[src/rtl/ifu_prefetch_if.sv]
// -----------------------------------------------------------------------------
// wishbone : Wishbone B4 classic bus bundle used by the instruction fetch unit.
//
//   ADR   [XLEN-1:0]  byte address, master -> slave
//   DAT_R [31:0]      read data, slave -> master
//   DAT_W [31:0]      write data, master -> slave
//   SEL   [3:0]       byte lane selects, master -> slave
//   WE                write enable, master -> slave
//   STB, CYC          strobe / cycle, master -> slave
//   ACK               transfer acknowledge, slave -> master
//
// Handshake: a transfer is requested while STB=CYC=1 and completes on the
// rising clock edge at which ACK=1; the master keeps STB/CYC asserted until
// that edge. An ACK seen while STB=0 carries no transfer.
// -----------------------------------------------------------------------------
interface wishbone #(
   parameter int XLEN = 32
) ();
   logic [XLEN-1:0] ADR;
   logic [31:0]     DAT_R;
   logic [31:0]     DAT_W;
   logic [3:0]      SEL;
   logic            WE;
   logic            STB;
   logic            CYC;
   logic            ACK;

   modport MASTER (output ADR, DAT_W, SEL, WE, STB, CYC, input DAT_R, ACK);
   modport SLAVE  (input ADR, DAT_W, SEL, WE, STB, CYC, output DAT_R, ACK);
endinterface

[src/rtl/ifu_prefetch.sv]
// -----------------------------------------------------------------------------
// ifu_prefetch : instruction fetch unit with a DEPTH-entry prefetch FIFO.
//
// Fetches sequential 32-bit words ahead of decode over a Wishbone classic
// master port and keeps fetching past branches; a taken jump (je) flushes the
// FIFO and redirects fetch to ja. A request already on the bus when je hits
// is completed and its data discarded (DRAIN).
//
// Ports:
//   clk, rst      clock, asynchronous active-high reset
//   instr_bus     wishbone.MASTER fetch port
//   stall         decode not accepting, head entry held
//   je, ja        taken jump and its (word aligned) target
//   instr_valid   head entry presented
//   instr_out     head instruction, NOP (addi x0,x0,0) when empty or stalled
//   curr_pc       PC of the head entry (fetch PC while empty)
//   inc_pc        curr_pc + 4
//   stalled       !instr_valid
//   fsm_state     fetch FSM state, for debug and assertions
//
// Optional: define IFU_PREFETCH_STATS_EN to add fetch_cnt, flush_cnt and
// discard_cnt event counters.
// -----------------------------------------------------------------------------
module ifu_prefetch #(
   parameter int              XLEN     = 32,
   parameter int              DEPTH    = 4,
   parameter logic [XLEN-1:0] RESET_PC = '0
) (
   input  logic            clk,
   input  logic            rst,
   wishbone.MASTER         instr_bus,
   input  logic            stall,
   input  logic            je,
   input  logic [XLEN-1:0] ja,
   output logic            instr_valid,
   output logic [31:0]     instr_out,
   output logic [XLEN-1:0] curr_pc,
   output logic [XLEN-1:0] inc_pc,
   output logic            stalled,
`ifdef IFU_PREFETCH_STATS_EN
   output logic [31:0]     fetch_cnt,
   output logic [31:0]     flush_cnt,
   output logic [31:0]     discard_cnt,
`endif
   output logic [1:0]      fsm_state
);

   localparam logic [1:0]  IDLE  = 2'd0;
   localparam logic [1:0]  FETCH = 2'd1;
   localparam logic [1:0]  DRAIN = 2'd2;
   localparam logic [31:0] NOP   = 32'h0000_0013;
   localparam int          AW    = $clog2(DEPTH);
   localparam logic [AW:0] FULL  = (AW + 1)'(DEPTH);

   logic [31:0]     fifo_instr [DEPTH];
   logic [XLEN-1:0] fifo_pc    [DEPTH];
   logic [AW-1:0]   rd_ptr, wr_ptr;
   logic [AW:0]     count, count_next;
   logic [1:0]      state, state_next;
   logic [XLEN-1:0] fetch_pc, fetch_pc_next;
   logic [XLEN-1:0] ja_aligned;
   logic            ack, push, pop, space_ok;

   assign ack        = instr_bus.ACK;
   assign ja_aligned = ja & ~XLEN'(3);

   // A jump kills both the head pop and any data arriving in the same cycle.
   assign push       = (state == FETCH) && ack && !je;
   assign pop        = instr_valid && !stall && !je;
   assign count_next = count + (AW + 1)'(push) - (AW + 1)'(pop);

   // A full FIFO may still issue when the head leaves this cycle, so the
   // single outstanding request always has a slot when it completes.
   assign space_ok   = (count < FULL) || pop;

   always_comb begin
      state_next    = state;
      fetch_pc_next = fetch_pc;
      case (state)
         IDLE: begin
            if (je) begin
               fetch_pc_next = ja_aligned;
               state_next    = FETCH;
            end else if (space_ok) begin
               state_next = FETCH;
            end
         end
         FETCH: begin
            if (je) begin
               fetch_pc_next = ja_aligned;
               // Request completing now is simply dropped; otherwise wait it out.
               state_next    = ack ? FETCH : DRAIN;
            end else if (ack) begin
               fetch_pc_next = fetch_pc + XLEN'(4);
               state_next    = (count_next < FULL) ? FETCH : IDLE;
            end
         end
         DRAIN: begin
            if (je) fetch_pc_next = ja_aligned;
            if (ack) state_next = FETCH;
         end
         default: state_next = IDLE;
      endcase
   end

   always_ff @(posedge clk or posedge rst) begin
      if (rst) begin
         state    <= IDLE;
         fetch_pc <= RESET_PC;
         rd_ptr   <= '0;
         wr_ptr   <= '0;
         count    <= '0;
      end else begin
         state    <= state_next;
         fetch_pc <= fetch_pc_next;
         if (je) begin
            rd_ptr <= '0;
            wr_ptr <= '0;
            count  <= '0;
         end else begin
            if (pop)  rd_ptr <= rd_ptr + AW'(1);
            if (push) wr_ptr <= wr_ptr + AW'(1);
            count <= count_next;
         end
      end
   end

   // Storage needs no reset: count gates every read.
   always_ff @(posedge clk) begin
      if (push) begin
         fifo_instr[wr_ptr] <= instr_bus.DAT_R;
         fifo_pc[wr_ptr]    <= fetch_pc;
      end
   end

   assign instr_valid = (count != '0);
   assign stalled     = !instr_valid;
   assign instr_out   = (instr_valid && !stall) ? fifo_instr[rd_ptr] : NOP;
   assign curr_pc     = instr_valid ? fifo_pc[rd_ptr] : fetch_pc;
   assign inc_pc      = curr_pc + XLEN'(4);
   assign fsm_state   = state;

   assign instr_bus.ADR   = fetch_pc;
   assign instr_bus.DAT_W = '0;
   assign instr_bus.SEL   = 4'b1111;
   assign instr_bus.WE    = 1'b0;
   assign instr_bus.STB   = (state == FETCH) || (state == DRAIN);
   assign instr_bus.CYC   = (state == FETCH) || (state == DRAIN);

`ifdef IFU_PREFETCH_STATS_EN
   always_ff @(posedge clk or posedge rst) begin
      if (rst) begin
         fetch_cnt   <= '0;
         flush_cnt   <= '0;
         discard_cnt <= '0;
      end else begin
         if (push) fetch_cnt <= fetch_cnt + 32'd1;
         if (je)   flush_cnt <= flush_cnt + 32'd1;
         if (ack && (((state == FETCH) && je) || (state == DRAIN)))
            discard_cnt <= discard_cnt + 32'd1;
      end
   end
`endif

endmodule

[src/flat_wrapper.sv]
// flat-port wrapper written by rule: the top's interface ports become plain ports
module ifu_prefetch_flat 
#(
   parameter int              XLEN     = 32,
   parameter int              DEPTH    = 4,
   parameter logic [XLEN-1:0] RESET_PC = '0
)
  (clk, rst, stall, je, ja, instr_valid, instr_out, curr_pc, inc_pc, stalled, fsm_state, instr_bus_ADR, instr_bus_DAT_W, instr_bus_SEL, instr_bus_WE, instr_bus_STB, instr_bus_CYC, instr_bus_DAT_R, instr_bus_ACK);
  wishbone #(.XLEN(XLEN)) instr_bus_i ();
  input  logic clk;
  input  logic rst;
  input  logic stall;
  input  logic je;
  input  logic [XLEN-1:0] ja;
  output logic instr_valid;
  output logic [31:0] instr_out;
  output logic [XLEN-1:0] curr_pc;
  output logic [XLEN-1:0] inc_pc;
  output logic stalled;
  output logic [1:0] fsm_state;
  output wire logic [$bits(instr_bus_i.ADR)-1:0] instr_bus_ADR;
  output wire logic [$bits(instr_bus_i.DAT_W)-1:0] instr_bus_DAT_W;
  output wire logic [$bits(instr_bus_i.SEL)-1:0] instr_bus_SEL;
  output wire logic [$bits(instr_bus_i.WE)-1:0] instr_bus_WE;
  output wire logic [$bits(instr_bus_i.STB)-1:0] instr_bus_STB;
  output wire logic [$bits(instr_bus_i.CYC)-1:0] instr_bus_CYC;
  input wire logic [$bits(instr_bus_i.DAT_R)-1:0] instr_bus_DAT_R;
  input wire logic [$bits(instr_bus_i.ACK)-1:0] instr_bus_ACK;
  assign instr_bus_ADR = instr_bus_i.ADR;
  assign instr_bus_DAT_W = instr_bus_i.DAT_W;
  assign instr_bus_SEL = instr_bus_i.SEL;
  assign instr_bus_WE = instr_bus_i.WE;
  assign instr_bus_STB = instr_bus_i.STB;
  assign instr_bus_CYC = instr_bus_i.CYC;
  assign instr_bus_i.DAT_R = instr_bus_DAT_R;
  assign instr_bus_i.ACK = instr_bus_ACK;
  ifu_prefetch #(.XLEN(XLEN), .DEPTH(DEPTH), .RESET_PC(RESET_PC)) u_core (.clk(clk), .rst(rst), .instr_bus(instr_bus_i), .stall(stall), .je(je), .ja(ja), .instr_valid(instr_valid), .instr_out(instr_out), .curr_pc(curr_pc), .inc_pc(inc_pc), .stalled(stalled), .fsm_state(fsm_state));
endmodule
[config.mk]
export PLATFORM = ihp-sg13g2
export DESIGN_NAME = ifu_prefetch_flat
export DESIGN_NICKNAME = d
export VERILOG_FILES = /design/src/rtl/ifu_prefetch_if.sv /design/src/rtl/ifu_prefetch.sv /design/src/flat_wrapper.sv
export SDC_FILE = /design/constraint.sdc
export NUM_CORES = 1
export LEC_CHECK = 0
export ABC_AREA = 1
export BUFFER_PORTS_ARGS = -buffer_cell sg13g2_buf_4
export CAP_MARGIN = 5
export CORE_AREA = 20 20 247 250
export CTS_CLUSTER_SIZE = 6
export DETAILED_ROUTE_END_ITERATION = 7
export DIE_AREA = 0 0 267 270
export HOLD_SLACK_MARGIN = 0.02
export PLACE_DENSITY_LB_ADDON = 0.12
export RECOVER_POWER = 100
export SLEW_MARGIN = 15
export SYNTH_ARGS = -nofsm -noshare
export SYNTH_HDL_FRONTEND = slang
export SYNTH_SLANG_ARGS = --single-unit
[constraint.sdc]
create_clock -name clk -period 2.7 [get_ports clk]
set_clock_uncertainty 0.15 [all_clocks]
set_input_delay 0.27 -clock clk [delete_from_list [all_inputs] [get_ports clk]]
set_output_delay 0.27 -clock clk [all_outputs]
set_load 0.02 [all_outputs]
[ihp-sg13g2_excerpts/config.mk]
# Some lines of ihp-sg13g2/config.mk
# The design's config.mk overrides what is set with ?=.
export DONT_USE_CELLS += \
sg13g2_lgcp_1 \
sg13g2_sighold \
sg13g2_slgcp_1 \
sg13g2_dfrbp_2
export IO_PLACER_V ?= Metal2
export IO_PLACER_H ?= Metal3
export CORE_MARGIN ?= 17.5
export PLACE_DENSITY ?= 0.65
export MIN_ROUTING_LAYER    ?= Metal2
export MAX_ROUTING_LAYER    ?= Metal5
[ihp-sg13g2_excerpts/tech.lef]
# Some lines of ihp-sg13g2/lef/sg13g2_tech.lef
LAYER Metal2
  TYPE ROUTING ;
  DIRECTION VERTICAL ;
  PITCH 0.48 ;
  WIDTH 0.20 ;
END Metal2
LAYER Metal3
  TYPE ROUTING ;
  DIRECTION HORIZONTAL ;
  PITCH 0.42 ;
  WIDTH 0.20 ;
END Metal3
LAYER Metal4
  TYPE ROUTING ;
  DIRECTION VERTICAL ;
  PITCH 0.48 ;
  WIDTH 0.20 ;
END Metal4
LAYER Metal5
  TYPE ROUTING ;
  DIRECTION HORIZONTAL ;
  PITCH 0.42 ;
  WIDTH 0.20 ;
END Metal5
# Some lines of ihp-sg13g2/lef/sg13g2_stdcell.lef
SITE CoreSite
  CLASS CORE ;
  SIZE 0.48 BY 3.78 ;
END CoreSite
[ihp-sg13g2_excerpts/setRC.tcl]
# Some lines of ihp-sg13g2/setRC.tcl
# kohm/um and pF/um, for estimates until the routed wires are extracted.
set_layer_rc -layer Metal2 -resistance 2.53519E-03 -capacitance 1.69121E-04
set_layer_rc -layer Metal3 -resistance 1.54329E-03 -capacitance 1.82832E-04
set_layer_rc -layer Metal4 -resistance 6.31424E-04 -capacitance 1.66454E-04
set_layer_rc -layer Metal5 -resistance 6.84051E-04 -capacitance 8.57431E-05
set_wire_rc -signal -resistance 2.07259E-03 -capacitance 1.73072E-04
set_wire_rc -clock -resistance 2.48603E-03 -capacitance 1.44812E-04
[ihp-sg13g2_excerpts/cells.lib]
/* Parts of the Liberty data used for synthesis and timing (excerpt, values as in the source). It
   holds, for a selection of cell families, the type with the most total area after synthesis (run
   1). It also covers part of the worst setup path after layout (run 1). Some of that path's arcs
   have their delay table, in full. Everything else is left out. */
/* ihp-sg13g2/lib/sg13g2_stdcell_typ_1p20V_25C.lib */
library (sg13g2_stdcell_typ_1p20V_25C) {
  delay_model : table_lookup;
  capacitive_load_unit (1,pf);
  leakage_power_unit : "1pW";
  time_unit : "1ns";
  voltage_unit : "1V";
  input_threshold_pct_fall : 50;
  input_threshold_pct_rise : 50;
  nom_temperature : 25;
  nom_voltage : 1.2;
  output_threshold_pct_fall : 50;
  output_threshold_pct_rise : 50;
  slew_lower_threshold_pct_fall : 20;
  slew_lower_threshold_pct_rise : 20;
  slew_upper_threshold_pct_fall : 80;
  slew_upper_threshold_pct_rise : 80;
  operating_conditions (sg13g2_stdcell_typ_1p20V_25C) {
    process : 1;
    temperature : 25;
    voltage : 1.2;
  }
  lu_table_template (TIMING_DELAY_7x7ds1) {
    variable_1 : input_net_transition;
    variable_2 : total_output_net_capacitance;
  }
  cell (sg13g2_buf_2) {
    area : 9.072;
    pin (X) {
      direction : "output";
      function : "A";
      timing () {
        related_pin : "A";
        timing_sense : positive_unate;
        timing_type : combinational;
        cell_rise (TIMING_DELAY_7x7ds1) {
          index_1 ("0.0186, 0.0966, 0.174, 0.3294, 0.6408, 1.263, 2.5074");
          index_2 ("0.001, 0.0468, 0.078, 0.1296, 0.216, 0.36, 0.6");
          values ( \
            "0.0560683, 0.126202, 0.169967, 0.241918, 0.362315, 0.562233, 0.895548", \
            "0.0935084, 0.164723, 0.20844, 0.280341, 0.400506, 0.601202, 0.934418", \
            "0.117733, 0.190429, 0.234213, 0.306203, 0.42641, 0.626761, 0.960431", \
            "0.152792, 0.229717, 0.272788, 0.344359, 0.46425, 0.664215, 0.997503", \
            "0.200937, 0.287749, 0.330368, 0.401223, 0.520785, 0.719891, 1.05289", \
            "0.26609, 0.368462, 0.411913, 0.48229, 0.601108, 0.800279, 1.13212", \
            "0.354724, 0.48041, 0.528316, 0.600564, 0.719995, 0.917843, 1.24889" \
          );
        }
      }
    }
    pin (A) {
      direction : "input";
      capacitance : 0.00261926;
    }
  }
  cell (sg13g2_dfrbpq_1) {
    area : 48.9888;
    cell_leakage_power : 510.516;
    pin (Q) {
      direction : "output";
      function : "IQ";
    }
    pin (CLK) {
      direction : "input";
      capacitance : 0.00276968;
    }
    pin (D) {
      direction : "input";
      capacitance : 0.00141962;
    }
    pin (RESET_B) {
      direction : "input";
      capacitance : 0.00508666;
    }
    ff (IQ,IQN) {
      clear : "RESET_B'";
      clocked_on : "CLK";
      next_state : "D";
    }
  }
  cell (sg13g2_nand2_1) {
    area : 7.2576;
    cell_leakage_power : 81.2456;
    pin (Y) {
      direction : "output";
      function : "!(A*B)";
    }
    pin (A) {
      direction : "input";
      capacitance : 0.00288593;
    }
    pin (B) {
      direction : "input";
      capacitance : 0.00297812;
    }
  }
  cell (sg13g2_nand2_2) {
    area : 10.8864;
    pin (Y) {
      direction : "output";
      function : "!(A*B)";
      timing () {
        related_pin : "A";
        timing_sense : negative_unate;
        timing_type : combinational;
        cell_fall (TIMING_DELAY_7x7ds1) {
          index_1 ("0.0186, 0.0966, 0.174, 0.3294, 0.6408, 1.263, 2.5074");
          index_2 ("0.001, 0.0468, 0.078, 0.1296, 0.216, 0.36, 0.6");
          values ( \
            "0.027759, 0.128487, 0.194985, 0.3049, 0.488909, 0.795165, 1.30555", \
            "0.0486642, 0.169885, 0.237191, 0.347275, 0.531201, 0.837848, 1.34838", \
            "0.0604594, 0.205843, 0.277278, 0.388975, 0.572965, 0.879277, 1.39052", \
            "0.0763355, 0.262417, 0.345925, 0.467489, 0.655471, 0.962134, 1.4726", \
            "0.099341, 0.346731, 0.452737, 0.598365, 0.809961, 1.12933, 1.64114", \
            "0.131764, 0.467953, 0.607116, 0.796369, 1.05556, 1.42464, 1.97195", \
            "0.178595, 0.631576, 0.82412, 1.07624, 1.41814, 1.88283, 2.53313" \
          );
        }
      }
    }
    pin (A) {
      direction : "input";
      capacitance : 0.00559162;
    }
    pin (B) {
      direction : "input";
      capacitance : 0.00571313;
    }
  }
  cell (sg13g2_o21ai_1) {
    area : 9.072;
    cell_leakage_power : 126.64;
    pin (Y) {
      direction : "output";
      function : "!((A1+A2)*B1)";
      timing () {
        related_pin : "A2";
        timing_sense : negative_unate;
        timing_type : combinational;
        cell_rise (TIMING_DELAY_7x7ds1) {
          index_1 ("0.0186, 0.0966, 0.174, 0.3294, 0.6408, 1.263, 2.5074");
          index_2 ("0.001, 0.0234, 0.039, 0.0648, 0.108, 0.18, 0.3");
          values ( \
            "0.0584838, 0.216364, 0.323736, 0.501108, 0.797254, 1.29094, 2.11355", \
            "0.0878974, 0.251992, 0.359716, 0.537206, 0.834034, 1.32767, 2.1505", \
            "0.108542, 0.286795, 0.394957, 0.572486, 0.869307, 1.3633, 2.186", \
            "0.138326, 0.351492, 0.466028, 0.646014, 0.942668, 1.43697, 2.25916", \
            "0.182284, 0.454787, 0.590403, 0.787454, 1.09313, 1.58775, 2.4096", \
            "0.246029, 0.602823, 0.773941, 1.01491, 1.36082, 1.8818, 2.7062", \
            "0.341258, 0.812032, 1.03885, 1.34698, 1.78162, 2.39048, 3.28783" \
          );
        }
      }
    }
    pin (A1) {
      direction : "input";
      capacitance : 0.00337155;
    }
    pin (A2) {
      direction : "input";
      capacitance : 0.0033406;
    }
    pin (B1) {
      direction : "input";
      capacitance : 0.00320963;
    }
  }
}
Word-level counts from Yosys, hierarchy flattened:

Memories as Yosys holds them, arrays and structs flattened.
Cells that the tools add are included.

* register bits after elaboration: 41
* latch bits: 0
* memory bits (writable): 256
* ROM bits: 0
* output and inout bits: 171
* logic and storage cells: 59
* memories kept: 2

Memory list
* u_core.fifo_instr: depth 4, width 32, read ports 1, clocked after memory_dff 0, wr ports 1, RTL line ifu_prefetch.sv:55 `logic [31:0] fifo_instr [DEPTH];`
* u_core.fifo_pc: depth 4, width 32, read ports 1, clocked after memory_dff 0, wr ports 1, RTL line ifu_prefetch.sv:56 `logic [XLEN-1:0] fifo_pc [DEPTH];`

* add/sub/neg operators: 6
* multipliers: 0
* divide/modulo/power cells: 0
* $lt $le $gt $ge: 2
* equal/unequal tests: 6
* shift operators: 0
* multiplexer cells: 21
* bitwise operators: 0
* reduce and logical (&&, ||, !) cells: 17

Operators by type and width (count)
* two-way mux 32 bit: 5
* adder 32 x 3 -> 32 bit (second input constant): 2
* case mux 32 bit (2 select lines): 1
* two-way mux 2 bit: 10
* less-than comparator 3 bit (second input constant): 2
* case mux 2 bit (3 select lines): 1
* AND reduction 3 bit: 2
* nonzero test 2 bit: 3
* adder 2 x 1 -> 2 bit (second input constant): 2
* logical AND 1 bit: 4
* adder 3 x 1 -> 3 bit: 1
* logical NOT 1 bit: 3
* two-way mux 1 bit: 3
* two-way mux 3 bit: 1
* != test 3 x 2 -> 1 bit (second input constant): 1
* != test 3 bit (second input constant): 1
* nonzero test 3 bit: 1
* subtractor 3 x 1 -> 3 bit: 1
* equality test 2 x 1 -> 1 bit (second input constant): 1
* equality test 2 bit (second input constant): 1
* logical NOT 2 bit: 1
* logical OR 1 bit: 2
* != test 2 x 1 -> 1 bit (second input constant): 1
* != test 2 bit (second input constant): 1
* OR reduction 2 bit: 1

Logic depth before layout (Yosys ltp):

Gate-level depths: netlist (run 1).

* word-level depth: 10
* depth in mapped cells: 21

Least setup slack after synthesis (run 1):

No wires, ideal clock.

* path type: register -> output
* from: reg u_core.count[1]
* to: out inc_pc[29]
* data arrival time: 2525 ps
* data required time: 2280 ps
* setup slack: -245 ps
* stages on the path, launching flop included: 18
* buffers on the path: 1
* cells stage by stage: dfrbpq_1 > nor3_2 > nor2_1 > a22oi_1 > and2_1 > buf_2 > nand4_1 > nor3_2 > nand4_1 > nor3_2 > nand4_1 > nor3_2 > nand2_2 > inv_2 > nand2_2 > nor2_2 > nand2_1 > xnor2_1

* longest elaborated chain between the ends: 3

Ends and longest elaborated chain
* start: declaration: RTL line ifu_prefetch.sv:58 `logic [AW:0] count, count_next;`
* start signal: assignment: RTL line ifu_prefetch.sv:123 `count <= count_next;`
* nonzero test 3 bit: RTL line ifu_prefetch.sv:136 `assign instr_valid = (count != '0);`
* two-way mux 32 bit: RTL line ifu_prefetch.sv:139 `assign curr_pc = instr_valid ? fifo_pc[rd_ptr] : fetch_pc;`
* via curr_pc[3]: RTL line flat_wrapper.sv:17 `output logic [XLEN-1:0] curr_pc;`
* adder 32 x 3 -> 32 bit: RTL line ifu_prefetch.sv:140 `assign inc_pc = curr_pc + XLEN'(4);`
* end: declaration: RTL line flat_wrapper.sv:18 `output logic [XLEN-1:0] inc_pc;`

The timed path passes the listed nets, and every way through them passes these cells.

Worst setup path after layout (run 1):

* from: reg u_core.count[2]
* to: out inc_pc[31]

* longest elaborated chain between the ends: 3

Ends and longest elaborated chain (RTL line)
* nonzero test 3 bit: ifu_prefetch.sv:136
* two-way mux 32 bit: ifu_prefetch.sv:139
* adder 32 x 3 -> 32 bit: ifu_prefetch.sv:140

No other way between the ends.

The excerpt's cells in the synthesized netlist (run 1):

Cells by type
* dfrbpq_1: count 287, area of all instances 14059.8 um^2
* o21ai_1: count 378, area of all instances 3429.2 um^2
* nand2_1: count 259, area of all instances 1879.7 um^2
* buf_2: count 6, area of all instances 54.4 um^2
* nand2_2: count 4, area of all instances 43.5 um^2
* types not in the excerpt (24): count 854, area of all instances 7048.5 um^2
* all cells: count 1788, area of all instances 26515.2 um^2

Slew, load and delay along the final worst setup path (run 1):

Extracted parasitics: loads include the wires, and delays are computed at the effective capacitance, not at the whole load.

* path type: register -> output
* clock arrival at the launching flip-flop: 0.3136 ns

Arc by arc
* dfrbpq_2: timing arc CLK to Q, edge in and out rise to fall, wire delay to the input 0.0000 ns, input transition 0.0238 ns, fanout 2, load 0.0097 pF, cell delay 0.1811 ns, output arrival 0.4948 ns
* nor3_2: timing arc A to Y, edge in and out fall to rise, wire delay to the input 0.0000 ns, input transition 0.0287 ns, fanout 4, load 0.0307 pF, cell delay 0.2054 ns, output arrival 0.7002 ns
* inv_4: timing arc A to Y, edge in and out rise to fall, wire delay to the input 0.0010 ns, input transition 0.2198 ns, fanout 5, load 0.0258 pF, cell delay 0.0758 ns, output arrival 0.7771 ns
* buf_8: timing arc A to X, edge in and out fall to fall, wire delay to the input 0.0004 ns, input transition 0.0554 ns, fanout 7, load 0.0298 pF, cell delay 0.0907 ns, output arrival 0.8682 ns
* o21ai_1: timing arc A2 to Y, edge in and out fall to rise, wire delay to the input 0.0001 ns, input transition 0.0272 ns, fanout 2, load 0.0085 pF, cell delay 0.1146 ns, output arrival 0.9829 ns
* nand4_1: timing arc D to Y, edge in and out rise to fall, wire delay to the input 0.0001 ns, input transition 0.1162 ns, fanout 2, load 0.0107 pF, cell delay 0.1921 ns, output arrival 1.1751 ns
* nor3_2: timing arc C to Y, edge in and out fall to rise, wire delay to the input 0.0001 ns, input transition 0.1557 ns, fanout 2, load 0.0149 pF, cell delay 0.1489 ns, output arrival 1.3241 ns
* nand4_1: timing arc A to Y, edge in and out rise to fall, wire delay to the input 0.0003 ns, input transition 0.1399 ns, fanout 1, load 0.0087 pF, cell delay 0.1606 ns, output arrival 1.4850 ns
* buf_4: timing arc A to X, edge in and out fall to fall, wire delay to the input 0.0002 ns, input transition 0.1406 ns, fanout 2, load 0.0253 pF, cell delay 0.1310 ns, output arrival 1.6162 ns
* nor3_2: timing arc B to Y, edge in and out fall to rise, wire delay to the input 0.0009 ns, input transition 0.0371 ns, fanout 2, load 0.0107 pF, cell delay 0.1140 ns, output arrival 1.7311 ns
* nand4_1: timing arc A to Y, edge in and out rise to fall, wire delay to the input 0.0002 ns, input transition 0.1119 ns, fanout 2, load 0.0131 pF, cell delay 0.1892 ns, output arrival 1.9204 ns
* nor3_2: timing arc C to Y, edge in and out fall to rise, wire delay to the input 0.0002 ns, input transition 0.1799 ns, fanout 2, load 0.0134 pF, cell delay 0.1468 ns, output arrival 2.0675 ns
* nand2_2: timing arc A to Y, edge in and out rise to fall, wire delay to the input 0.0002 ns, input transition 0.1345 ns, fanout 3, load 0.0280 pF, cell delay 0.1323 ns, output arrival 2.2000 ns
* nor4_2: timing arc D to Y, edge in and out fall to rise, wire delay to the input 0.0010 ns, input transition 0.1111 ns, fanout 1, load 0.0124 pF, cell delay 0.1594 ns, output arrival 2.3603 ns
* buf_2: timing arc A to X, edge in and out rise to rise, wire delay to the input 0.0002 ns, input transition 0.1662 ns, fanout 3, load 0.0294 pF, cell delay 0.1597 ns, output arrival 2.5203 ns
* nand3b_1: timing arc B to Y, edge in and out rise to fall, wire delay to the input 0.0010 ns, input transition 0.0726 ns, fanout 1, load 0.0069 pF, cell delay 0.1110 ns, output arrival 2.6322 ns
* nand2_2: timing arc B to Y, edge in and out fall to rise, wire delay to the input 0.0000 ns, input transition 0.0851 ns, fanout 1, load 0.0096 pF, cell delay 0.0605 ns, output arrival 2.6927 ns
* buf_8: timing arc A to X, edge in and out rise to rise, wire delay to the input 0.0001 ns, input transition 0.0439 ns, fanout 1, load 0.0258 pF, cell delay 0.0778 ns, output arrival 2.7706 ns

* data arrival time: 2.7711 ns
* data required time: 2.2800 ns
* setup slack: -0.4911 ns

==> results of run 1 <==
[Yosys cell counts]
cell type	number	area, um2
sg13g2_dfrbpq_1	287	14100
sg13g2_nor3_2	10	163
sg13g2_inv_2	3	21.8
sg13g2_tiehi	1	7.26
sg13g2_nor2b_1	8	72.6
sg13g2_a21o_1	18	229
sg13g2_nor2_1	126	914
sg13g2_nand2b_1	69	626
sg13g2_nor2_2	1	10.9
sg13g2_buf_4	5	72.6
sg13g2_tielo	1	7.26
sg13g2_nand2_1	259	1880
sg13g2_inv_4	3	32.7
sg13g2_a22oi_1	11	119
sg13g2_xor2_1	13	189
sg13g2_nor3_1	8	72.6
sg13g2_or2_1	1	9.07
sg13g2_buf_2	6	54.4
sg13g2_nand3_1	45	408
sg13g2_nor4_2	1	21.8
sg13g2_nand2_2	4	43.5
sg13g2_xnor2_1	19	276
sg13g2_o21ai_1	378	3430
sg13g2_inv_1	158	860
sg13g2_buf_1	158	1150
sg13g2_nand3b_1	1	12.7
sg13g2_nand4_1	9	98.0
sg13g2_and2_1	4	36.3
sg13g2_a21oi_1	181	1640
[flip-flops by register name, indices dropped and copies added (netlist names)]
signal                flops
u_core.rd_ptr             2
u_core.wr_ptr             2
u_core.instr_bus.ADR     30
u_core.fifo_pc          120
u_core.fsm_state          2
u_core.count              3
u_core.fifo_instr       128
[final timing paths]
check	cells after the start	slack, ns	endpoint	start
min reg2reg	2	0.13	u_core.fifo_instr[0][12]	u_core.fifo_instr[0][12]
max reg2reg	17	0.22	u_core.instr_bus.ADR[27]	u_core.instr_bus.ADR[2]
min in group asynchronous	2	0.30	u_core.instr_bus.ADR[22]	rst
max in group asynchronous	4	1.48	u_core.instr_bus.ADR[8]	rst
max	17	-0.49	inc_pc[31]	u_core.count[2]
min	3	0.04	u_core.fifo_instr[3][19]	instr_bus_DAT_R[19]
[where the power goes]
group / internal, mW / switching (mW) / total (mW)
registers: 7.67 / 0.530 / 8.20
logic: 2.80 / 3.80 / 6.60
clock network: 2.83 / 1.34 / 4.17
[cells by family after synthesis]
group / after synthesis
and+or+nand+nor: 546
other: 2
xor gates and xnor gates: 32
AOI/OAI and AO/OA: 588
buffers and inverters: 333
DFF: 287
[what timing repair did]
action / in CTS / in global routing
resized for setup: 33 / 27
endpoints found under the setup margin: 25 / 47
pin swaps: 13 / 27
hold endpoints to repair: 34 / 7
hold buffers: 25 / 5
setup buffers: 25 / 20
[placed cells by master, fill, tap and decap left out, drive strengths merged]
| master | count |
|---|---|
| nor3 | 18 |
| nor4 | 1 |
| o21ai | 378 |
| and2 | 4 |
| nand3b | 1 |
| nand4 | 9 |
| a21oi | 181 |
| a21o | 18 |
| nor2b | 8 |
| tiehi | 252 |
| a22oi | 11 |
| nand2 | 263 |
| dfrbpq | 287 |
| xnor2 | 19 |
| tielo | 39 |
| nand2b | 69 |
| inv | 165 |
| dlygate4sd2 | 1 |
| or2 | 1 |
| xor2 | 13 |
| buf | 542 |
| nor2 | 127 |
| dlygate4sd3 | 30 |
| nand3 | 45 |
[layout make-up]
type,count,share of cell area (%)
clock buffers,62,6.87
clock inverters,1,0.0154
inverters,164,2.63
multi-input cells,1166,29.2
flip-flops and latches,287,39.9
tie cells,291,5.98
repair buffers,511,15.4
[stage by stage]
step,hold WS [ns],setup slack (ns),instances
2_1_floorplan,0.116,-0.211,2077
3_3_place_gp,0.125,-0.209,2360
3_5_place_dp,0.129,-0.281,2360
4_1_cts,0.0201,-0.554,2472
5_1_grt,0.0219,-0.753,2482
6_report,0.0390,-0.491,2482
[critical path, delay by kind of cell (launching register included)]
family	cells	cell delay (ns)
AOI/OAI and AO/OA	1	0.11
buffers and inverters	5	0.54
and+or+nand+nor	11	1.62
DFF	1	0.18
[per-layer routing]
metal   vias up  global-route usage (%)  part of all wire (%)
Metal5        -                       0                     0
Metal4        0                       0                   1.7
Metal3      188                    16.6                    45
Metal2     6193                    24.8                    53
Metal1     7144                       -                     -
==> report_table.html, run 1 <==
<table>
<tr><th>Metric</th><th>Value</th></tr>
<tr><th colspan="2">Run status</th></tr>
<tr><td>Status</td><td>finished with violations</td></tr>
<tr><td>Violations in the final reports</td><td>setup timing</td></tr>
<tr><th colspan="2">Global routing</th></tr>
<tr><td>Global-route wire length before repair</td><td>89100 um</td></tr>
<tr><td>Remaining Overflow, GRT</td><td>0</td></tr>
<tr><td>Number of global-route vias before repair</td><td>roughly 14000</td></tr>
<tr><td>Number of antenna violations at the first check in global routing</td><td>0</td></tr>
<tr><td>Largest net degree at the start of global routing</td><td>9</td></tr>
<tr><td>GRT Util Overall</td><td>10.1%</td></tr>
<tr><th colspan="2">Timing</th></tr>
<tr><td>Highest attainable clock frequency</td><td>0.313 GHz</td></tr>
<tr><td>Final period util</td><td>118%</td></tr>
<tr><td>Count of final hold-check violations</td><td>0</td></tr>
<tr><td>Setup repair after global routing missed its margin</td><td>yes</td></tr>
<tr><td>Transition at the pin with the smallest max-transition slack</td><td>0.459 ns</td></tr>
<tr><td>Max Transition Viols Final</td><td>0</td></tr>
<tr><td>Worst max-slew margin expressed relative to the limit</td><td>between 80% and 90%</td></tr>
<tr><td>Endpoints failing setup</td><td>15</td></tr>
<tr><td>Worst-case setup margin in the final layout</td><td>-0.491 ns</td></tr>
<tr><td>Final sum of negative setup slack</td><td>-4.37 ns</td></tr>
<tr><td>Time the worst path needs with I/O delays and setup</td><td>3.19 ns</td></tr>
<tr><td>Pins over their fanout limit</td><td>0</td></tr>
<tr><th colspan="2">Floorplanning</th></tr>
<tr><td>Initial core utilization</td><td>51.6%</td></tr>
<tr><td>Tap Count</td><td>0</td></tr>
<tr><td>Vert. Die Dim</td><td>between 200 and 300 um</td></tr>
<tr><td>Count of boundary I/O pins</td><td>between 200 and 250</td></tr>
<tr><td>Die W</td><td>267 um</td></tr>
<tr><td>Die area</td><td>72100 um2</td></tr>
<tr><td>Standard-cell row count</td><td>60</td></tr>
<tr><td>Placeable core region</td><td>51400 um2</td></tr>
<tr><th colspan="2">Critical path</th></tr>
<tr><td>Stage delay of the slowest cell on the critical path</td><td>roughly 0.21 ns</td></tr>
<tr><td>Most prevalent standard cell on the critical path</td><td>sg13g2_nor3_2</td></tr>
<tr><td>Largest fanout on the critical path</td><td>7</td></tr>
<tr><td>Required @ worst endpoint</td><td>2.28 ns</td></tr>
<tr><td>Critical path data arrival time</td><td>2.77 ns</td></tr>
<tr><td>Library cell contributing the largest single delay on the critical path</td><td>sg13g2_nor3_2</td></tr>
<tr><td>Cell Chain, Critical Path</td><td>nor3_2, inv_4, buf_8, o21ai_1, nand4_1, nor3_2, nand4_1, buf_4, nor3_2, nand4_1, nor3_2, nand2_2, nor4_2, buf_2, nand3b_1, nand2_2, buf_8</td></tr>
<tr><td>Critical path endpoint category</td><td>output port</td></tr>
<tr><td>Worst setup SP type</td><td>register</td></tr>
<tr><td>CP Class</td><td>register to output port</td></tr>
<tr><th colspan="2">Clocking</th></tr>
<tr><td>Worst-skew pair later-pin latency</td><td>0.32 ns</td></tr>
<tr><td>Clock tree from TritonCTS</td><td>done</td></tr>
<tr><td>Reg clk slew, reported paths</td><td>around 0.020 ns</td></tr>
<tr><td>Number of buffers between clock root and the deepest sink</td><td>3</td></tr>
<tr><td>Root Buffer Master</td><td>sg13g2_buf_8</td></tr>
<tr><td>Clock buffers created by TritonCTS</td><td>57</td></tr>
<tr><td>Number of levels the H-tree was split into</td><td>3</td></tr>
<tr><td>TritonCTS sink count</td><td>287</td></tr>
<tr><th colspan="2">Route</th></tr>
<tr><td>Metal3 Routed Length</td><td>around 26000 um</td></tr>
<tr><td>Via/cell ratio</td><td>5.45</td></tr>
<tr><td>WL/cell</td><td>22.9 um</td></tr>
<tr><td>Count of vias placed by the detailed router</td><td>between 10000 and 15000</td></tr>
<tr><td>Wire length on Metal4</td><td>977 um</td></tr>
<tr><td>DRC errors left</td><td>0</td></tr>
<tr><td>1st-pass router iterations</td><td>4</td></tr>
<tr><td>Wl on Metal2</td><td>30300 um</td></tr>
<tr><td>Drt initial violations</td><td>552</td></tr>
<tr><td>Number of nets with antenna violations after routing</td><td>0</td></tr>
<tr><td>Sum of routed wire length over all layers</td><td>56800 um</td></tr>
<tr><th colspan="2">Logic synthesis</th></tr>
<tr><td>Parity-gate share of the synthesized area counting xor and xnor cells</td><td>between 1.5 and 2%</td></tr>
<tr><td>Total number of yosys warnings</td><td>1</td></tr>
<tr><td>Synthesized instance count</td><td>roughly 1800</td></tr>
<tr><td>Simple-gate share of the synthesized area</td><td>16.5%</td></tr>
<tr><td>Complex-gate fraction of the synthesized area</td><td>approximately 20%</td></tr>
<tr><td>Mux contribution to synthesized area</td><td>0%</td></tr>
<tr><td>Sequential cell area fraction in the yosys report</td><td>53.0%</td></tr>
<tr><td>Flip-flop and latch count after synthesis</td><td>approximately 290</td></tr>
<tr><td>Average footprint of a synthesized cell</td><td>14.8 um2</td></tr>
<tr><td>Count of unique library cells instantiated by Yosys</td><td>29</td></tr>
<tr><td>Cell area after synthesis</td><td>26500 um2</td></tr>
<tr><td>Main combinational cell family by area after synthesis</td><td>compound AO/OA/AOI/OAI gates</td></tr>
<tr><th colspan="2">Finish</th></tr>
<tr><td>Area added between synthesis and finish</td><td>33.1%</td></tr>
<tr><td>Final net count</td><td>2547</td></tr>
<tr><td>Number of fill cells</td><td>2548</td></tr>
<tr><td>Design area</td><td>35300 um2</td></tr>
<tr><td>Post-layout utilization of the core</td><td>around 69%</td></tr>
<tr><td>Fraction of layout instances using a drive strength above 1</td><td>about an eighth</td></tr>
<tr><td>Antenna diode count</td><td>0</td></tr>
<tr><td>Total area of multi-input combinational cells</td><td>10300 um2</td></tr>
<tr><td>Area occupied by registers</td><td>about 14000 um2</td></tr>
<tr><th colspan="2">Power</th></tr>
<tr><td>P_leak</td><td>1240 nW</td></tr>
<tr><td>Max IR drop VDD</td><td>approximately 20 mV</td></tr>
<tr><td>Post-layout total power</td><td>about 19 mW</td></tr>
<tr><td>Pwr per Cell Area</td><td>537 nW/um2</td></tr>
<tr><th colspan="2">Placed design</th></tr>
<tr><td>Dpl hpwl</td><td>44300 um</td></tr>
<tr><td>Gpl congestion</td><td>between 0.5 and 0.6</td></tr>
<tr><td>Post-Place Cell Area</td><td>about 32000 um2</td></tr>
<tr><td>PortBufs</td><td>slightly below 200</td></tr>
<tr><th colspan="2">Flow run</th></tr>
<tr><td># Max-Cap Violations</td><td>0</td></tr>
<tr><th colspan="2">Min path</th></tr>
<tr><td>Class of the worst hold path</td><td>primary input to register</td></tr>
</table>
No activity file was read; power rests on OpenSTA's default activity.
==> run 2: changes to the inputs <==
- BUFFER_PORTS_ARGS: -buffer_cell sg13g2_buf_4 -> unset
- CORE_AREA: 20 20 247 250 -> 20 20 241 244
- CTS_CLUSTER_SIZE: 6 -> unset
- DIE_AREA: 0 0 267 270 -> 0 0 261 264
- DONT_BUFFER_PORTS: unset -> 1
==> run 2 against run 1 <==
Clock-buffer cell count fell by 13. Sequential cell count did not move. Hold slack improved by 0.011 ns. Critical path depth rose by 4. Via count fell by 3.7%. Non-clock buffer count fell by 120. Design area fell by 5.9%. Power fell by 8.1%. The flow still finishes with violations (setup timing).
==> report_table.html, run 2 (synthesis results as in run 1) <==
<table>
<tr><th>Metric</th><th>Value</th></tr>
<tr><th colspan="2">Finish</th></tr>
<tr><td>Area added between synthesis and finish</td><td>25.2%</td></tr>
<tr><td>Final net count</td><td>2415 (-5.2%)</td></tr>
<tr><td>Most flop-heavy register</td><td>u_core.fifo_instr</td></tr>
<tr><td>Most frequent cells in the layout</td><td>sg13g2_o21ai_1 (378), sg13g2_dfrbpq_1 (282), sg13g2_buf_1 (258), sg13g2_nand2_1 (254), sg13g2_tiehi (252)</td></tr>
<tr><td>Post-layout utilization of the core</td><td>68.6% (-0.11 points)</td></tr>
<tr><td>Most common cell after layout, fill and taps aside</td><td>sg13g2_o21ai_1</td></tr>
<tr><td>Antenna diode count</td><td>0 (unchanged)</td></tr>
<tr><td>Design area</td><td>33200 um2 (-5.9%)</td></tr>
<tr><td>Max FFs per register</td><td>128 (unchanged)</td></tr>
<tr><td>Number of fill cells</td><td>2374 (-6.8%)</td></tr>
<tr><td>Fraction of layout instances using a drive strength above 1</td><td>7.24% (-5.3 points)</td></tr>
<tr><th colspan="2">Timing</th></tr>
<tr><td>Endpoints failing setup</td><td>17 (+2)</td></tr>
<tr><td>Worst-case setup margin in the final layout</td><td>-0.375 ns (+0.116 ns)</td></tr>
<tr><td>Highest attainable clock frequency</td><td>0.325 GHz (+3.8%)</td></tr>
<tr><td>Max Transition Viols Final</td><td>0 (unchanged)</td></tr>
<tr><td>Worst max-slew margin expressed relative to the limit</td><td>84.6% (+2.9 points)</td></tr>
<tr><td>Transition at the pin with the smallest max-transition slack</td><td>0.385 ns (-0.0737 ns)</td></tr>
<tr><td>Final sum of negative setup slack</td><td>-4.22 ns (+0.157 ns)</td></tr>
<tr><td>Final period util</td><td>114% (-4.3 points)</td></tr>
<tr><td>Setup repair after global routing missed its margin</td><td>yes</td></tr>
<tr><td>Count of final hold-check violations</td><td>0 (unchanged)</td></tr>
<tr><td>Time the worst path needs with I/O delays and setup</td><td>3.07 ns (-0.116 ns)</td></tr>
<tr><td>Pins over their fanout limit</td><td>0 (unchanged)</td></tr>
<tr><th colspan="2">Power</th></tr>
<tr><td>P_leak</td><td>1150 nW (-6.8%)</td></tr>
<tr><td>Max IR drop VDD</td><td>10.6 mV (-46%)</td></tr>
<tr><td>Pwr per Cell Area</td><td>525 nW/um2 (-2.3%)</td></tr>
<tr><th colspan="2">Floorplanning</th></tr>
<tr><td>Die area</td><td>68900 um2 (-4.4%)</td></tr>
<tr><td>Count of boundary I/O pins</td><td>240 (unchanged)</td></tr>
<tr><td>Placeable core region</td><td>48400 um2 (-5.8%)</td></tr>
<tr><td>Standard-cell row count</td><td>58 (-3.3%)</td></tr>
<tr><td>Vert. Die Dim</td><td>264 um (-2.2%)</td></tr>
<tr><td>Die W</td><td>261 um (-2.2%)</td></tr>
<tr><td>Tap Count</td><td>0 (unchanged)</td></tr>
<tr><td>Initial core utilization</td><td>54.8% (+3.2 points)</td></tr>
<tr><th colspan="2">Critical path</th></tr>
<tr><td>CP Class</td><td>register to output port</td></tr>
<tr><td>Critical path endpoint category</td><td>output port</td></tr>
<tr><td>Largest fanout on the critical path</td><td>5 (-2)</td></tr>
<tr><td>Critical path data arrival time</td><td>2.65 ns (-0.12 ns)</td></tr>
<tr><td>Worst setup SP type</td><td>register</td></tr>
<tr><td>Required @ worst endpoint</td><td>2.28 ns (about the same)</td></tr>
<tr><th colspan="2">Placed design</th></tr>
<tr><td>Post-Place Cell Area</td><td>29800 um2 (-7.5%)</td></tr>
<tr><td>Gpl congestion</td><td>0.558 (-2.6%)</td></tr>
<tr><td>PortBufs</td><td>0 (-100%)</td></tr>
<tr><td>Dpl hpwl</td><td>42700 um (-3.6%)</td></tr>
<tr><td>Minimum setup slack after placement</td><td>-0.0930 ns (+0.188 ns)</td></tr>
<tr><th colspan="2">Clocking</th></tr>
<tr><td>Worst-skew pair later-pin latency</td><td>0.30 ns (-0.02 ns)</td></tr>
<tr><td>Clock buffers created by TritonCTS</td><td>45 (-21%)</td></tr>
<tr><td>Number of levels the H-tree was split into</td><td>3 (unchanged)</td></tr>
<tr><td>Clock tree from TritonCTS</td><td>done</td></tr>
<tr><td>Reg clk slew, reported paths</td><td>0.03 ns (about the same)</td></tr>
<tr><td>Number of buffers between clock root and the deepest sink</td><td>3 (unchanged)</td></tr>
<tr><td>Root Buffer Master</td><td>sg13g2_buf_8</td></tr>
<tr><td>TritonCTS sink count</td><td>287 (unchanged)</td></tr>
<tr><th colspan="2">Global routing</th></tr>
<tr><td>Global-route wire length before repair</td><td>85400 um (-4.2%)</td></tr>
<tr><td>Number of global-route vias before repair</td><td>12900 (-5.5%)</td></tr>
<tr><td>Largest net degree at the start of global routing</td><td>9 (unchanged)</td></tr>
<tr><td>Remaining Overflow, GRT</td><td>0 (unchanged)</td></tr>
<tr><td>GRT Util Overall</td><td>10.3% (+0.17 points)</td></tr>
<tr><td>Number of antenna violations at the first check in global routing</td><td>1 (+1)</td></tr>
<tr><th colspan="2">Run status</th></tr>
<tr><td>Violations in the final reports</td><td>setup timing</td></tr>
<tr><td>Status</td><td>finished with violations</td></tr>
<tr><th colspan="2">Flow run</th></tr>
<tr><td># Max-Cap Violations</td><td>0 (unchanged)</td></tr>
<tr><th colspan="2">Route</th></tr>
<tr><td>Sum of routed wire length over all layers</td><td>55200 um (-2.9%)</td></tr>
<tr><td>Count of vias placed by the detailed router</td><td>13000 (-3.7%)</td></tr>
<tr><td>DRC errors left</td><td>0 (unchanged)</td></tr>
<tr><td>Via/cell ratio</td><td>5.54 (+1.7%)</td></tr>
<tr><td>Drt initial violations</td><td>626 (+13%)</td></tr>
<tr><td>1st-pass router iterations</td><td>4 (unchanged)</td></tr>
<tr><td>Number of nets with antenna violations after routing</td><td>0 (unchanged)</td></tr>
<tr><td>WL/cell</td><td>23.5 um (+2.6%)</td></tr>
<tr><th colspan="2">Min path</th></tr>
<tr><td>Class of the worst hold path</td><td>primary input to register</td></tr>
</table>
-- run 2: changes by cell type in the layout (fill, tap and decap cells not counted), sizes merged --
cell	delta
dlygate4sd2	-1
buf	-159
dlygate4sd3	+27
-- run 2: timing repair --
item | CTS | global route
resized for setup | 25 | 34
endpoints found under the setup margin | 26 | 31
endpoints found under the hold margin | 161 | 0
pin swaps | 4 | 10
setup buffers | 31 | 13
hold buffers | 57 | 0
-- run 2: final timing paths --
kind                                          start                       end  slack, ns  depth (start not counted)
max in group asynchronous                       rst          u_core.rd_ptr[1]       1.15                          5
hold / removal                               ja[27]  u_core.instr_bus.ADR[27]       0.05                          3
min in group asynchronous                       rst  u_core.instr_bus.ADR[22]       0.43                          2
setup reg to reg            u_core.instr_bus.ADR[2]  u_core.instr_bus.ADR[31]       0.16                         18
setup / recovery                   u_core.rd_ptr[0]                inc_pc[25]      -0.37                         21
hold reg to reg            u_core.fifo_instr[0][12]  u_core.fifo_instr[0][12]       0.13                          2
-- run 2: worst max-delay path, cell delays in order (launching register included) --
cell	delay (ns)
sg13g2_dfrbpq_2	0.21
sg13g2_buf_8	0.09
sg13g2_o21ai_1	0.07
sg13g2_o21ai_1	0.12
sg13g2_nand2_1	0.07
sg13g2_nand2b_1	0.05
sg13g2_and2_1	0.11
sg13g2_nand4_1	0.18
sg13g2_nor3_2	0.14
sg13g2_nand4_1	0.12
sg13g2_buf_4	0.11
sg13g2_nor3_2	0.12
sg13g2_nand4_1	0.12
sg13g2_buf_2	0.11
sg13g2_nor3_2	0.12
sg13g2_nand2_2	0.11
sg13g2_inv_2	0.05
sg13g2_nand2_2	0.06
sg13g2_buf_1	0.09
sg13g2_buf_8	0.08
sg13g2_xnor2_1	0.09
sg13g2_buf_2	0.13
-- run 2: metal layers --
metal	wire length, um	GRT usage (%)	vias to the layer above
Metal2	29000	25.4	5894
Metal3	24700	16.6	225
Metal4	1400	0.184	8
Metal1	-	-	6893
Metal5	58	0	-
-- run 2: per-stage QoR --
step	hold slack, ns	std cells	power (mW)
3_3_place_gp	0.125	2211	13.4
2_1_floorplan	0.116	2077	11.7
5_1_grt	0.0241	2349	18.3
6_report	0.0504	2349	17.4
3_5_place_dp	0.129	2211	13.6
4_1_cts	0.0205	2348	17.4
-- run 2: power by group --
part | internal, mW | switching, mW
Clock | 2.39 | 1.24
Sequential | 7.67 | 0.653
Combinational | 1.99 | 3.50
Total | 12.0 | 5.39
-- run 2: final cells by class --
cell class / instances / area [um2] / area share (%)
clock inverter: 1 / 5.44 / 0.0164
sequential: 287 / 14100 / 42.4
multi-input combinational: 1166 / 10300 / 31.1
tie: 291 / 2110 / 6.36
inverter: 164 / 924 / 2.78
timing repair buffer: 391 / 3740 / 11.3
clock buffer: 49 / 2030 / 6.10
